## src/rtl/uart_tx_fifo.sv

```systemverilog
// Circular byte FIFO feeding the UART transmitter over a valid/ready handshake,
// with an optional idle gap inserted after every transferred byte.
module uart_tx_fifo #(
  parameter int DEPTH      = 16,
  parameter int ADDR_W     = 4,
  parameter int GAP_CYCLES = 0,
  parameter int GAP_W      = 16,
  parameter int AFULL_LVL  = 12
) (
  input  logic              clk,
  input  logic              reset,
  input  logic              wr_en,
  input  logic [7:0]        wr_data,
  input  logic              flush,
  output logic              full,
  output logic              almost_full,
  output logic              empty,
  output logic [ADDR_W:0]   count,
  output logic              overflow,
  output logic              tx_data_valid,
  output logic [7:0]        tx_data,
  input  logic              tx_ready
);

  typedef enum logic [0:0] {S_READY, S_GAP} state_e;

  localparam logic [ADDR_W:0]  DEPTH_C  = (ADDR_W+1)'(DEPTH);
  localparam logic [ADDR_W:0]  AFULL_C  = (ADDR_W+1)'(AFULL_LVL);
  localparam logic [GAP_W-1:0] GAP_LOAD = GAP_W'(GAP_CYCLES - 1);

  state_e              state_q, state_d;
  logic [GAP_W-1:0]    gap_cnt_q, gap_cnt_d;
  logic [ADDR_W-1:0]   rd_ptr_q, rd_ptr_d;
  logic [ADDR_W-1:0]   wr_ptr_q, wr_ptr_d;
  logic [ADDR_W:0]     count_q, count_d;
  logic                overflow_q, overflow_d;
  logic [7:0]          mem_q [DEPTH];
  logic                wr_accept;
  logic                pop;

  assign full          = (count_q == DEPTH_C);
  assign almost_full   = (count_q >= AFULL_C);
  assign empty         = (count_q == '0);
  assign count         = count_q;
  assign overflow      = overflow_q;
  assign tx_data_valid = (state_q == S_READY) && !empty;
  assign tx_data       = mem_q[rd_ptr_q];

  // full is the registered state, so a write while full drops even if a pop frees a slot.
  assign wr_accept = wr_en && !full && !flush;
  assign pop       = tx_data_valid && tx_ready && !flush;

  always_comb begin
    rd_ptr_d   = rd_ptr_q;
    wr_ptr_d   = wr_ptr_q;
    count_d    = count_q;
    overflow_d = overflow_q;
    if (flush) begin
      rd_ptr_d   = '0;
      wr_ptr_d   = '0;
      count_d    = '0;
      overflow_d = 1'b0;
    end else begin
      if (wr_accept) wr_ptr_d = wr_ptr_q + ADDR_W'(1);
      if (pop)       rd_ptr_d = rd_ptr_q + ADDR_W'(1);
      if (wr_en && full) overflow_d = 1'b1;
      case ({wr_accept, pop})
        2'b10:   count_d = count_q + (ADDR_W+1)'(1);
        2'b01:   count_d = count_q - (ADDR_W+1)'(1);
        default: count_d = count_q;
      endcase
    end
  end

  always_comb begin
    state_d   = state_q;
    gap_cnt_d = gap_cnt_q;
    if (flush) begin
      state_d   = S_READY;
      gap_cnt_d = '0;
    end else begin
      case (state_q)
        S_READY: begin
          if (pop && (GAP_CYCLES > 0)) begin
            state_d   = S_GAP;
            gap_cnt_d = GAP_LOAD;
          end
        end
        S_GAP: begin
          if (gap_cnt_q == '0) state_d = S_READY;
          else                 gap_cnt_d = gap_cnt_q - GAP_W'(1);
        end
        default: begin
          state_d   = S_READY;
          gap_cnt_d = '0;
        end
      endcase
    end
  end

  always_ff @(posedge clk or posedge reset) begin
    if (reset) begin
      state_q    <= S_READY;
      gap_cnt_q  <= '0;
      rd_ptr_q   <= '0;
      wr_ptr_q   <= '0;
      count_q    <= '0;
      overflow_q <= 1'b0;
    end else begin
      state_q    <= state_d;
      gap_cnt_q  <= gap_cnt_d;
      rd_ptr_q   <= rd_ptr_d;
      wr_ptr_q   <= wr_ptr_d;
      count_q    <= count_d;
      overflow_q <= overflow_d;
    end
  end

  // Storage is intentionally left out of reset; count gates its visibility.
  always_ff @(posedge clk) begin
    if (wr_accept) mem_q[wr_ptr_q] <= wr_data;
  end

endmodule

```

## config.mk

```make
export PLATFORM = asap7
export DESIGN_NAME = uart_tx_fifo
export DESIGN_NICKNAME = d
export VERILOG_FILES = /design/src/rtl/uart_tx_fifo.sv
export SDC_FILE = /design/constraint.sdc
export NUM_CORES = 1
export LEC_CHECK = 0
export BUFFER_PORTS_ARGS = -buffer_cell BUFx3_ASAP7_75t_R
export CAP_MARGIN = 20
export CORE_MARGIN = 0.75
export CORE_UTILIZATION = 30
export CORNER = BC
export DETAILED_ROUTE_END_ITERATION = 10
export PLACE_DENSITY = 0.49
export SLEW_MARGIN = 20
export SYNTH_ARGS = -nofsm -noshare
export SYNTH_HDL_FRONTEND = slang
export SYNTH_SLANG_ARGS = --single-unit
```

## constraint.sdc

```tcl
# times in ps, capacitances in fF
create_clock -name clk -period 480 [get_ports clk]
set_input_delay 24 -clock clk [delete_from_list [all_inputs] [get_ports clk]]
set_output_delay 24 -clock clk [all_outputs]
set_load 10 [all_outputs]
```

==> results of run 1 <==
-- how the worst min path moves through the flow --
stage                    startpoint                      end  slack [ps]  cells after the start
5_1_grt                    tx_ready  rd_ptr_q[1]$_DFFE_PP0P_           2                      5
3_3_place_gp   count[1]$_DFFE_PP0P_     count[1]$_DFFE_PP0P_          41                      1
4_1_cts                    tx_ready  rd_ptr_q[1]$_DFFE_PP0P_           1                      5
6_report                   tx_ready  rd_ptr_q[1]$_DFFE_PP0P_           2                      5
2_1_floorplan            wr_data[7]    mem_q[7][7]$_DFFE_PP_          28                      1
3_5_place_dp   count[1]$_DFFE_PP0P_     count[1]$_DFFE_PP0P_          41                      1
-- area by class of cell --
type,instances,area share [%]
Tie cell,31,1.10
Sequential cell,159,39.7
Clock inverter,9,1.05
Multi-Input combinational cell,546,45.0
Tap cell,142,3.35
Inverter,29,1.13
Clock buffer,23,4.68
Timing Repair Buffer,62,4.06
-- stage by stage --
step	utilization (%)	worst slack [ps]	instance area, µm²	instances	hold WS (ps)
floorplan	-	186	114	833	27.6
global placement	30.8	155	115	941	40.8
detailed placement	30.8	155	115	941	41.5
CTS	33.3	85.0	124	1001	1.22
global route	33.3	71.3	124	1001	1.67
finish	33.3	85.8	124	1001	2.32
-- state kept, by name, summed over array words and instances (netlist names) --
register and count:
wr_ptr_q 4, count 5, overflow 1, rd_ptr_q 4, state_q 1, gap_cnt_q 16
mem_q 128
-- placed cells by master (no fill, tap or decap), types with 3 or more instances in the layout --
master | Yosys | routed
INVx1 | 27 | 27
BUFx3 | 13 | 34
AND2x2 | 54 | 54
OR2x2 | 13 | 13
AND3x1 | 11 | 11
OR5x1 | 7 | 7
BUFx2 | 36 | 28
BUFx24 | 0 | 5
OAI21x1 | 3 | 3
AND5x2 | 6 | 6
DFFHQNx1 | 128 | 128
BUFx10 | 0 | 16
NAND2x1 | 80 | 80
AO221x1 | 32 | 32
OR3x1 | 6 | 6
NOR2x1 | 82 | 82
AOI21x1 | 13 | 13
OR4x1 | 5 | 5
OA22x2 | 8 | 8
OA211x2 | 19 | 19
TIEHIx1 | 1 | 31
DFFASRHQNx1 | 31 | 31
OA21x2 | 68 | 68
AO32x1 | 6 | 6
AO21x1 | 102 | 102
XNOR2x2 | 6 | 6
INVx3 | 1 | 5
AND4x1 | 9 | 9
-- report_power, final --
part	internal [mW]	total (mW)	switching, mW
combinational	0.285	0.612	0.326
clock	0.363	0.587	0.224
sequential	0.598	0.670	0.0719
-- worst min-delay path, stage by stage --
cell     delay [ps]
BUFx3            10
NAND2x1          10
AOI21x1          16
NAND2x1           8
AND3x1           12
-- metal layers --
| metal | track usage [%] | vias to the layer above |
|---|---|---|
| M7 | 0 | - |
| M5 | 1.40 | 0 |
| M3 | 13.6 | 268 |
| M1 | - | 2838 |
| M4 | 1.86 | 46 |
| M2 | 17.6 | 4231 |
| M6 | 0 | 0 |
-- synthesized netlist by cell type, drive strengths merged --
| cell type | n | area, µm² |
|---|---|---|
| AND2 | 55 | 4.87 |
| AND3 | 11 | 0.962 |
| AND4 | 9 | 0.919 |
| AND5 | 8 | 1.98 |
| AO21 | 103 | 9.03 |
| AO22 | 1 | 0.131 |
| AO221 | 32 | 4.67 |
| AO31 | 1 | 0.233 |
| AO32 | 6 | 0.700 |
| AO33 | 1 | 0.146 |
| AOI21 | 13 | 1.52 |
| AOI211 | 1 | 0.175 |
| BUF | 68 | 6.79 |
| DFFASRHQN | 31 | 11.8 |
| DFFHQN | 128 | 37.3 |
| FA | 2 | 0.408 |
| INV | 29 | 1.40 |
| NAND2 | 80 | 7.00 |
| NAND3 | 2 | 0.321 |
| NOR2 | 82 | 7.17 |
| OA21 | 68 | 6.94 |
| OA211 | 19 | 2.22 |
| OA22 | 8 | 1.17 |
| OA221 | 2 | 0.467 |
| OAI21 | 3 | 0.350 |
| OR2 | 13 | 1.14 |
| OR3 | 6 | 0.525 |
| OR4 | 6 | 0.627 |
| OR5 | 7 | 0.816 |
| TIEHI | 1 | 0.0437 |
| XNOR2 | 6 | 0.962 |
| XOR2 | 1 | 0.160 |
-- logic make-up after synthesis --
| logic type | count (synthesis) |
|---|---|
| buffers and inverters | 97 |
| xor gates and xnor gates | 7 |
| adders and majority gates | 2 |
| and+or+nand+nor | 279 |
| DFF | 159 |
| other | 1 |
| AOI/OAI and AO/OA | 258 |
==> flow_summary.toml, run 1 <==
[timing]
finalClockSkew_ps = 7.41
setup_viol_count_final = 0
tns_ps = 0
rsz0062_at_grt = "false"
min_period_ps = 394
hold_viol = 0
relSlewSlack_pct = 36.9
slew_violations = 0
tightest_slew_ps = 202
finalCritPeriodShare_pct = 82.1
max_freq_mhz = 2540

[worst_hold_path]
min_path_type = "input pin to flip-flop"

[critical_path]
crit_arrival_ps = 370
reg2reg_depth = 10
critPathBufInv = 2
cpPeakStageDelay_ps = 83
crit_end = "tx_data[4]"
timing.rr.end = "count[3]$_DFFE_PP0P_"
cp_cell_sequence = "BUFx3 -> NOR2x1 -> AO21x1 -> AO221x1 -> OA211x2 -> AOI21x1 -> BUFx3"
start_kind = "flip-flop"
cp_common_cell = "BUFx3"
critical_path_class = "flip-flop to primary output"
crit_family = "compound AO/OA/AOI/OAI gates"
timing.rr.start = "count[2]$_DFFE_PP0P_"
cp.required_ps = 456
end_kind = "primary output"
worstPathMaxFanout = 26
crit_path_start = "rd_ptr_q[1]$_DFFE_PP0P_"
crit_slowest_cell = "DFFASRHQNx1"
worst-path-stages = 7
r2r_setup_slack_ps = 149

[route]
vias_per_cell = 7.38
routed_wl_mm = 2.50
drc = 0
wl_m3_mm = 1.19
highest_layer = "M5"
initialDrtViolationCount = 207
first_pass_iters = 3
via_count = 7383
wl_m2_mm = 1.14
ant_nets = 0
wl_m4_um = 119
wl_per_cell_um = 2.49

[layout]
nNetsFinal = 861
final-seq-area_um2 = 49.1
area_delta_synth_final_pct = 9.53
antenna_cells = 0
fill_cells = 1753
multi_input_area_um2 = 55.6
drive_gt1_share_pct = 32.4

[global_route]
grt_pass1_vias = 6479
grt_usage_pct = 7.06
grt_pass1_wl_mm = 3.75
gr-total-overflow = 0
grt_max_degree = 32

[die]
design.core.area_um2 = 372
dieArea_um2 = 437
start_util_pct = 30.4
num_rows = 71
die_w_um = 20.9
boundaryPins = 31
die_y_um = 20.9

[synthesis]
synthAdderAreaFrac_pct = 0.362
synthSimpleGateAreaFrac_pct = 23.3
synth_warnings = 1
synth_cell_types = 42
synth.avg_cell_area_um2 = 0.141
yosysSeqAreaShare_pct = 43.5
synth-compound-area-share_pct = 24.6
synth-seq-cells = 159
synth_xor_area_share_pct = 0.994
synth_cells = 803
syn-cell-area_um2 = 113
synth_comb_area_leader = "compound AO/OA/AOI/OAI gates"

[clocking]
cts_root_buffer = "BUFx4"
cts_setup_buffers = 0
cts_buffers = 17
path_clk_slew_ps = 14
cts_tree = "done"
cts_resized = 0
cts_max_level = 4
clk_latency_ps = 67
ctsLongestPathBuffers = 2
cts_sinks = 159
cts_hold_buf = 28

[place]
dp_hpwl_mm = 1.57
place_congestion = 0.558
portBuffers = 30

[pwr]
power_density_mw_per_mm2 = 15100
ir_worst_vdd_mv = 4.17
leakagePower_nw = 74.5
finalPower_mw = 1.87

[run]
maxCapViolCount = 0

[outcome]
outcome = "completed"
Power figures use the tool's default switching activity.
==> inputs of run 2 (changes only) <==
--- a/config.mk
+++ b/config.mk
@@ -5,6 +5,7 @@
 export SDC_FILE = /design/constraint.sdc
 export NUM_CORES = 1
 export LEC_CHECK = 0
+export ABC_AREA = 1
 export BUFFER_PORTS_ARGS = -buffer_cell BUFx3_ASAP7_75t_R
 export CAP_MARGIN = 20
 export CORE_MARGIN = 0.75
==> constraint.sdc (replaced) <==
# times in ps, capacitances in fF
create_clock -name clk -period 380 [get_ports clk]
set_input_delay 19 -clock clk [delete_from_list [all_inputs] [get_ports clk]]
set_output_delay 19 -clock clk [all_outputs]
set_load 10 [all_outputs]
==> run 2 against run 1 <==
Critical path depth did not move. Sequential share of layout area shrank 2.0 points. Clock skew decreased by 3.0 ps. Worst setup slack worse by 42 ps. Core utilization increased by 0.19 points. Largest cell class unchanged. Combinational power rose by 55%. Die area grew 3.6%. Power rose by 29%. Clock power up 13%.
==> flow_summary.toml, run 2 <==
[clocking]
cts_root_buffer = "BUFx4"
clk_latency_ps = 64
cts_max_level = 4
ctsLongestPathBuffers = 2
cts_buffers = 17
cts_sinks = 159
path_clk_slew_ps = 13
cts_tree = "done"

[critical_path]
cp_common_cell = "BUFx3"
cp.required_ps = 361
critPathBufInv = 3
worstPathMaxFanout = 33
crit_slowest_cell = "INVx2"
crit_family = "buffers and inverters"
cpPeakStageDelay_ps = 59
end_kind = "primary output"
start_kind = "flip-flop"
crit_arrival_ps = 317
cp_cell_sequence = "INVx2 -> BUFx3 -> AOI21x1 -> AO32x1 -> AO21x1 -> OA21x2 -> BUFx3"
critical_path_class = "flip-flop to primary output"

[timing]
finalCritPeriodShare_pct = 88.4
relSlewSlack_pct = 37.2
setup_viol_count_final = 0
worst_slack_ps = 44.0
finalClockSkew_ps = 4.39
tns_ps = 0
max_freq_mhz = 2980
tightest_slew_ps = 201
slew_violations = 0
hold_viol = 0
min_period_ps = 336
rsz0062_at_grt = "false"

[global_route]
gr-total-overflow = 0
grt_max_degree = 68
grt_usage_pct = 6.56
grt_pass1_vias = 6794
grt_pass1_wl_mm = 3.70

[synthesis]
synth_xor_area_share_pct = 2.05
synth_cells = 868
syn-cell-area_um2 = 117
synthSimpleGateAreaFrac_pct = 26.3
synth.avg_cell_area_um2 = 0.135
synth_comb_area_leader = "simple AND/OR/NAND/NOR gates"
yosysSeqAreaShare_pct = 41.8
synth_common_cells = "239 x NAND2x1, 136 x OA21x2, 128 x DFFHQNx1"
yosysTopAreaCell = "DFFHQNx1"
synth_cell_types = 30
yosysTopAreaCellShare_pct = 31.8
synth-async-reset-ratio_pct = 19.5
synth_flop_cell = "DFFHQNx1"
synth-compound-area-share_pct = 24.0
synth_warnings = 1
synthAdderAreaFrac_pct = 0.348
synth_most_common_cell = "NAND2x1"
synth-seq-cells = 159
synth.area.top_cells = "DFFHQNx1 32%, NAND2x1 18%, OA21x2 12%"

[route]
initialDrtViolationCount = 104
via_count = 7507
ant_nets = 0
first_pass_iters = 3
routed_wl_mm = 2.41
drc = 0
wl_m4_um = 104
wl_m3_mm = 1.13
wl_per_cell_um = 2.23
wl_m2_mm = 1.14
vias_per_cell = 6.94

[die]
design.core.area_um2 = 390
dieArea_um2 = 453
num_rows = 73
die_y_um = 21.3
start_util_pct = 30.1
boundaryPins = 31
die_w_um = 21.3

[place]
portBuffers = 30
dp_cells = 1026
post-place-ws_ps = 86.7
place_congestion = 0.529
dp_hpwl_mm = 1.49
dpl_cell_area_um2 = 122

[layout]
layout_common_cells = "239 x NAND2x1, 136 x OA21x2, 128 x DFFHQNx1, 64 x AO21x1, 43 x INVx1"
fin_area_um2 = 130
fill_cells = 1826
largest_register_ffs = 128
regMostFlops = "mem_q"
final_common_cell = "NAND2x1"
area_delta_synth_final_pct = 11.1
nNetsFinal = 938
final_cells = 1082
antenna_cells = 0
drive_gt1_share_pct = 30.9

[pwr]
leakagePower_nw = 83.2
power_density_mw_per_mm2 = 18500
finalPower_mw = 2.42
ir_worst_vdd_mv = 4.42

[run]
maxCapViolCount = 0

[worst_hold_path]
min_path_type = "input pin to async pin"

[outcome]
outcome = "completed"
-- run 2: path summary, 6_finish.rpt --
| path | cells past startpoint | slack [ps] | start | end |
|---|---|---|---|---|
| max in group asynchronous | 2 | 340 | reset | wr_ptr_q[1]$_DFFE_PP0P_ |
| min | 2 | 3 | reset | gap_cnt_q[4]$_DFFE_PP0P_ |
| max | 7 | 44 | rd_ptr_q[0]$_DFFE_PP0P_ | tx_data[6] |
| min in group clk | 5 | 5 | wr_en | overflow$_DFFE_PP0P_ |
| min reg2reg | 1 | 41 | count[4]$_DFFE_PP0P_ | count[4]$_DFFE_PP0P_ |
| max reg2reg | 11 | 85 | count[2]$_DFFE_PP0P_ | count[3]$_DFFE_PP0P_ |
-- run 2: what timing repair did --
action,4_1_cts,5_1_grt
endpoints found under the hold margin,142,0
resized for setup,0,0
hold buffers,24,0
setup buffers,0,0
-- run 2: where the power goes --
| part | internal (mW) | switching, mW | total (mW) |
|---|---|---|---|
| Sequential | 0.729 | 0.0733 | 0.802 |
| Combinational | 0.388 | 0.562 | 0.950 |
| Clock | 0.381 | 0.283 | 0.663 |
-- run 2: area by class of cell --
type                       instances  area (µm²)  area share [%]
inverter                          44        1.94            1.49
timing repair buffer              63        5.28            4.05
tap                              146        4.26            3.27
multi-input combinational        607        61.8            47.4
sequential                       159        49.1            37.6
clock inverter                     9        1.84            1.41
clock buffer                      23        4.86            3.72
tie                               31        1.36            1.04
-- run 2: routing by layer --
layer	vias up	part of all wire, %	track usage (%)
M1	2954	-	-
M5	0	1.1	1.13
M2	4319	47	16.7
M6	0	0	0
M7	-	0	0
M3	212	47	12.5
M4	22	4.3	1.72
-- run 2: through the flow --
stage / hold slack [ps] / util [%]
floorplan: 24.6 / -
global placement: 41.0 / 31.3
detailed placement: 41.1 / 31.3
CTS: 1.29 / 33.5
global route: 1.15 / 33.5
finish: 2.61 / 33.5
-- run 2: cells by family after synthesis --
| kind of cell | Yosys count |
|---|---|
| simple gates | 317 |
| fa+ha+maj | 2 |
| other cells | 1 |
| buf+inv | 101 |
| compound gates | 273 |
| flops | 159 |
| xor+xnor | 15 |
==> inputs of run 3 (changes only) <==
--- a/config.mk
+++ b/config.mk
@@ -12,7 +12,7 @@
 export CORE_UTILIZATION = 30
 export CORNER = BC
 export DETAILED_ROUTE_END_ITERATION = 10
-export PLACE_DENSITY = 0.49
+export PLACE_DENSITY = 0.44
 export SLEW_MARGIN = 20
 export SYNTH_ARGS = -nofsm -noshare
 export SYNTH_HDL_FRONTEND = slang
==> run 3 against run 2 <==
Non-clock buffer count fell by 4. Clock power rose by 6.9%. Wire length rose by 2.1%. Critical path depth rose by 1. Sequential power barely moved. Worst setup slack improved by 6.1 ps. Power rose by 1.6%. Clock-buffer cell count did not move. Core utilization fell by 0.12 points. Global-route usage rose by 0.16 points. Critical path type unchanged. Largest power group unchanged. Highest routed layer unchanged.
==> flow_summary.toml, run 3 (synthesis gave the netlist of run 2 again) <==
[critical_path]
reg2reg_depth = 11
timing.rr.end = "count[3]$_DFFE_PP0P_"
critical_path_class = "flip-flop to primary output"
cp_cell_sequence = "INVx2 -> BUFx3 -> AOI21x1 -> AO32x1 -> AO21x1 -> AO21x1 -> AND2x2 -> BUFx3"
r2r_setup_slack_ps = 84
start_kind = "flip-flop"
crit_slowest_cell = "DFFASRHQNx1"
end_kind = "primary output"
cp.required_ps = 361
crit_path_start = "rd_ptr_q[0]$_DFFE_PP0P_"
cpPeakStageDelay_ps = 49
crit_arrival_ps = 311
worstPathMaxFanout = 31
timing.rr.start = "count[2]$_DFFE_PP0P_"

[layout]
final_cells = 1078
final_common_cell = "NAND2x1"
largest_register_ffs = 128
regMostFlops = "mem_q"
area_delta_synth_final_pct = 10.7
nNetsFinal = 934
layout_common_cells = "239 x NAND2x1, 136 x OA21x2, 128 x DFFHQNx1, 64 x AO21x1, 43 x INVx1"
antenna_cells = 0
fin_area_um2 = 130
drive_gt1_share_pct = 30.6
fill_cells = 1833

[global_route]
use_m4_pct = 1.49
grt_max_degree = 68
grt_util_m3_pct = 12.4
gr-total-overflow = 0
grtUsagem2_pct = 17.4
grt_usage_pct = 6.72
grt_pass1_vias = 6868
grt_pass1_wl_mm = 3.79
top_usage_layer = "M2"

[die]
dieArea_um2 = 453
design.core.area_um2 = 390
boundaryPins = 31
die_y_um = 21.3
die_w_um = 21.3
num_rows = 73
start_util_pct = 30.1

[timing]
slew_violations = 0
rsz0062_at_grt = "false"
hold_viol = 0
finalClockSkew_ps = 3.76
relSlewSlack_pct = 35.7
min_period_ps = 330
tightest_slew_ps = 206
finalCritPeriodShare_pct = 86.8
tns_ps = 0
setup_viol_count_final = 0
max_freq_mhz = 3030

[worst_hold_path]
hold_path_end = "overflow$_DFFE_PP0P_"
hold_start = "wr_en"
min_path_type = "input pin to flip-flop"
hold_path_depth = 5

[route]
wl_m3_mm = 1.13
routed_wl_mm = 2.46
ant_nets = 0
wl_per_cell_um = 2.28
wl_m4_um = 104
initialDrtViolationCount = 93
drc = 0
wl_m2_mm = 1.19
first_pass_iters = 4
vias_per_cell = 6.96
via_count = 7508

[pwr]
pwr-share-comb_pct = 38.4
leakagePower_nw = 83.5
power_density_mw_per_mm2 = 18900
netSwitchingPower_mw = 0.920
p_clk_share_pct = 28.9
internal_power_mw = 1.53
ir_worst_vdd_mv = 6.38
pwr-share-seq_pct = 32.7
p_sw_share_pct = 37.5

[clocking]
cts_sinks = 159
cts_max_level = 4
ctsLongestPathBuffers = 2
clk_latency_ps = 64
cts_tree = "done"
cts_resized = 0
cts_root_buffer = "BUFx4"
path_clk_slew_ps = 13
cts_buffers = 17

[place]
dpl_cell_area_um2 = 122
portBuffers = 30
dp_cells = 1024
dp_hpwl_mm = 1.54
place_congestion = 0.521

[outcome]
outcome = "completed"

[run]
maxCapViolCount = 0
## run 3: cell count changes in the layout (fill, tap and decap cells not counted)
cell,before,now
BUFx24,2,3
BUFx2,26,22
CKINVDCx6p67,2,0
INVx5,0,4
INVx3,2,1
BUFx12,2,3
BUFx3,37,35
CKINVDCx5p33,2,1
## run 3: area by class of cell
class	count	area (µm²)	area share (%)
timing repair buffer	59	4.96	3.82
sequential	159	49.1	37.8
inverter	44	1.94	1.49
tap	146	4.26	3.28
tie	31	1.36	1.04
clock inverter	9	1.15	0.887
clock buffer	23	5.38	4.14
multi-input combinational	607	61.8	47.6
## run 3: through the flow
step	total power [mW]	hold WS, ps	setup WS (ps)	utilization (%)
after detailed placement	1.76	41.6	87.9	31.3
after global placement	1.77	41.3	91.1	31.3
after CTS	2.47	1.74	51.1	33.3
after floorplan	1.60	24.6	40.9	-
final	2.45	4.28	50.1	33.3
after global routing	2.53	0.942	41.6	33.3
## run 3: critical path, delay by kind of cell, from the launching register on
kind	cells	cell delay, ps
DFF	1	49
buffers and inverters	3	95
and+or+nand+nor	1	14
AOI/OAI and AO/OA	4	69
## run 3: power groups by stage
stage                     clock (mW)  combinational (mW)  sequential [mW]
final                          0.709               0.943            0.802
after global routing           0.740               0.982            0.807
after CTS                      0.721               0.950            0.803
after detailed placement           0               0.942            0.823
after global placement             0               0.944            0.823
after floorplan                    0               0.791            0.813
## run 3: how the worst max path moves through the flow
stage / depth (start not counted) / slack [ps] / end
6_report: 8 / 50 / tx_data[7]
3_3_place_gp: 11 / 91 / count[3]$_DFFE_PP0P_
5_1_grt: 8 / 42 / tx_data[7]
2_1_floorplan: 11 / 41 / count[3]$_DFFE_PP0P_
3_5_place_dp: 11 / 88 / count[3]$_DFFE_PP0P_
4_1_cts: 8 / 51 / tx_data[1]
## run 3: layer usage
metal  vias to the layer above  part of all wire [%]
M1                        2946                     -
M2                        4329                    48
M3                         199                    46
M4                          34                   4.2
M5                           0                   1.6
M6                           0                     0
M7                           -                     0
## run 3: repair_timing
action	CTS	global route
hold endpoints to repair	141	0
endpoints found under the setup margin	0	0
hold buffers	22	0
setup buffers	0	0
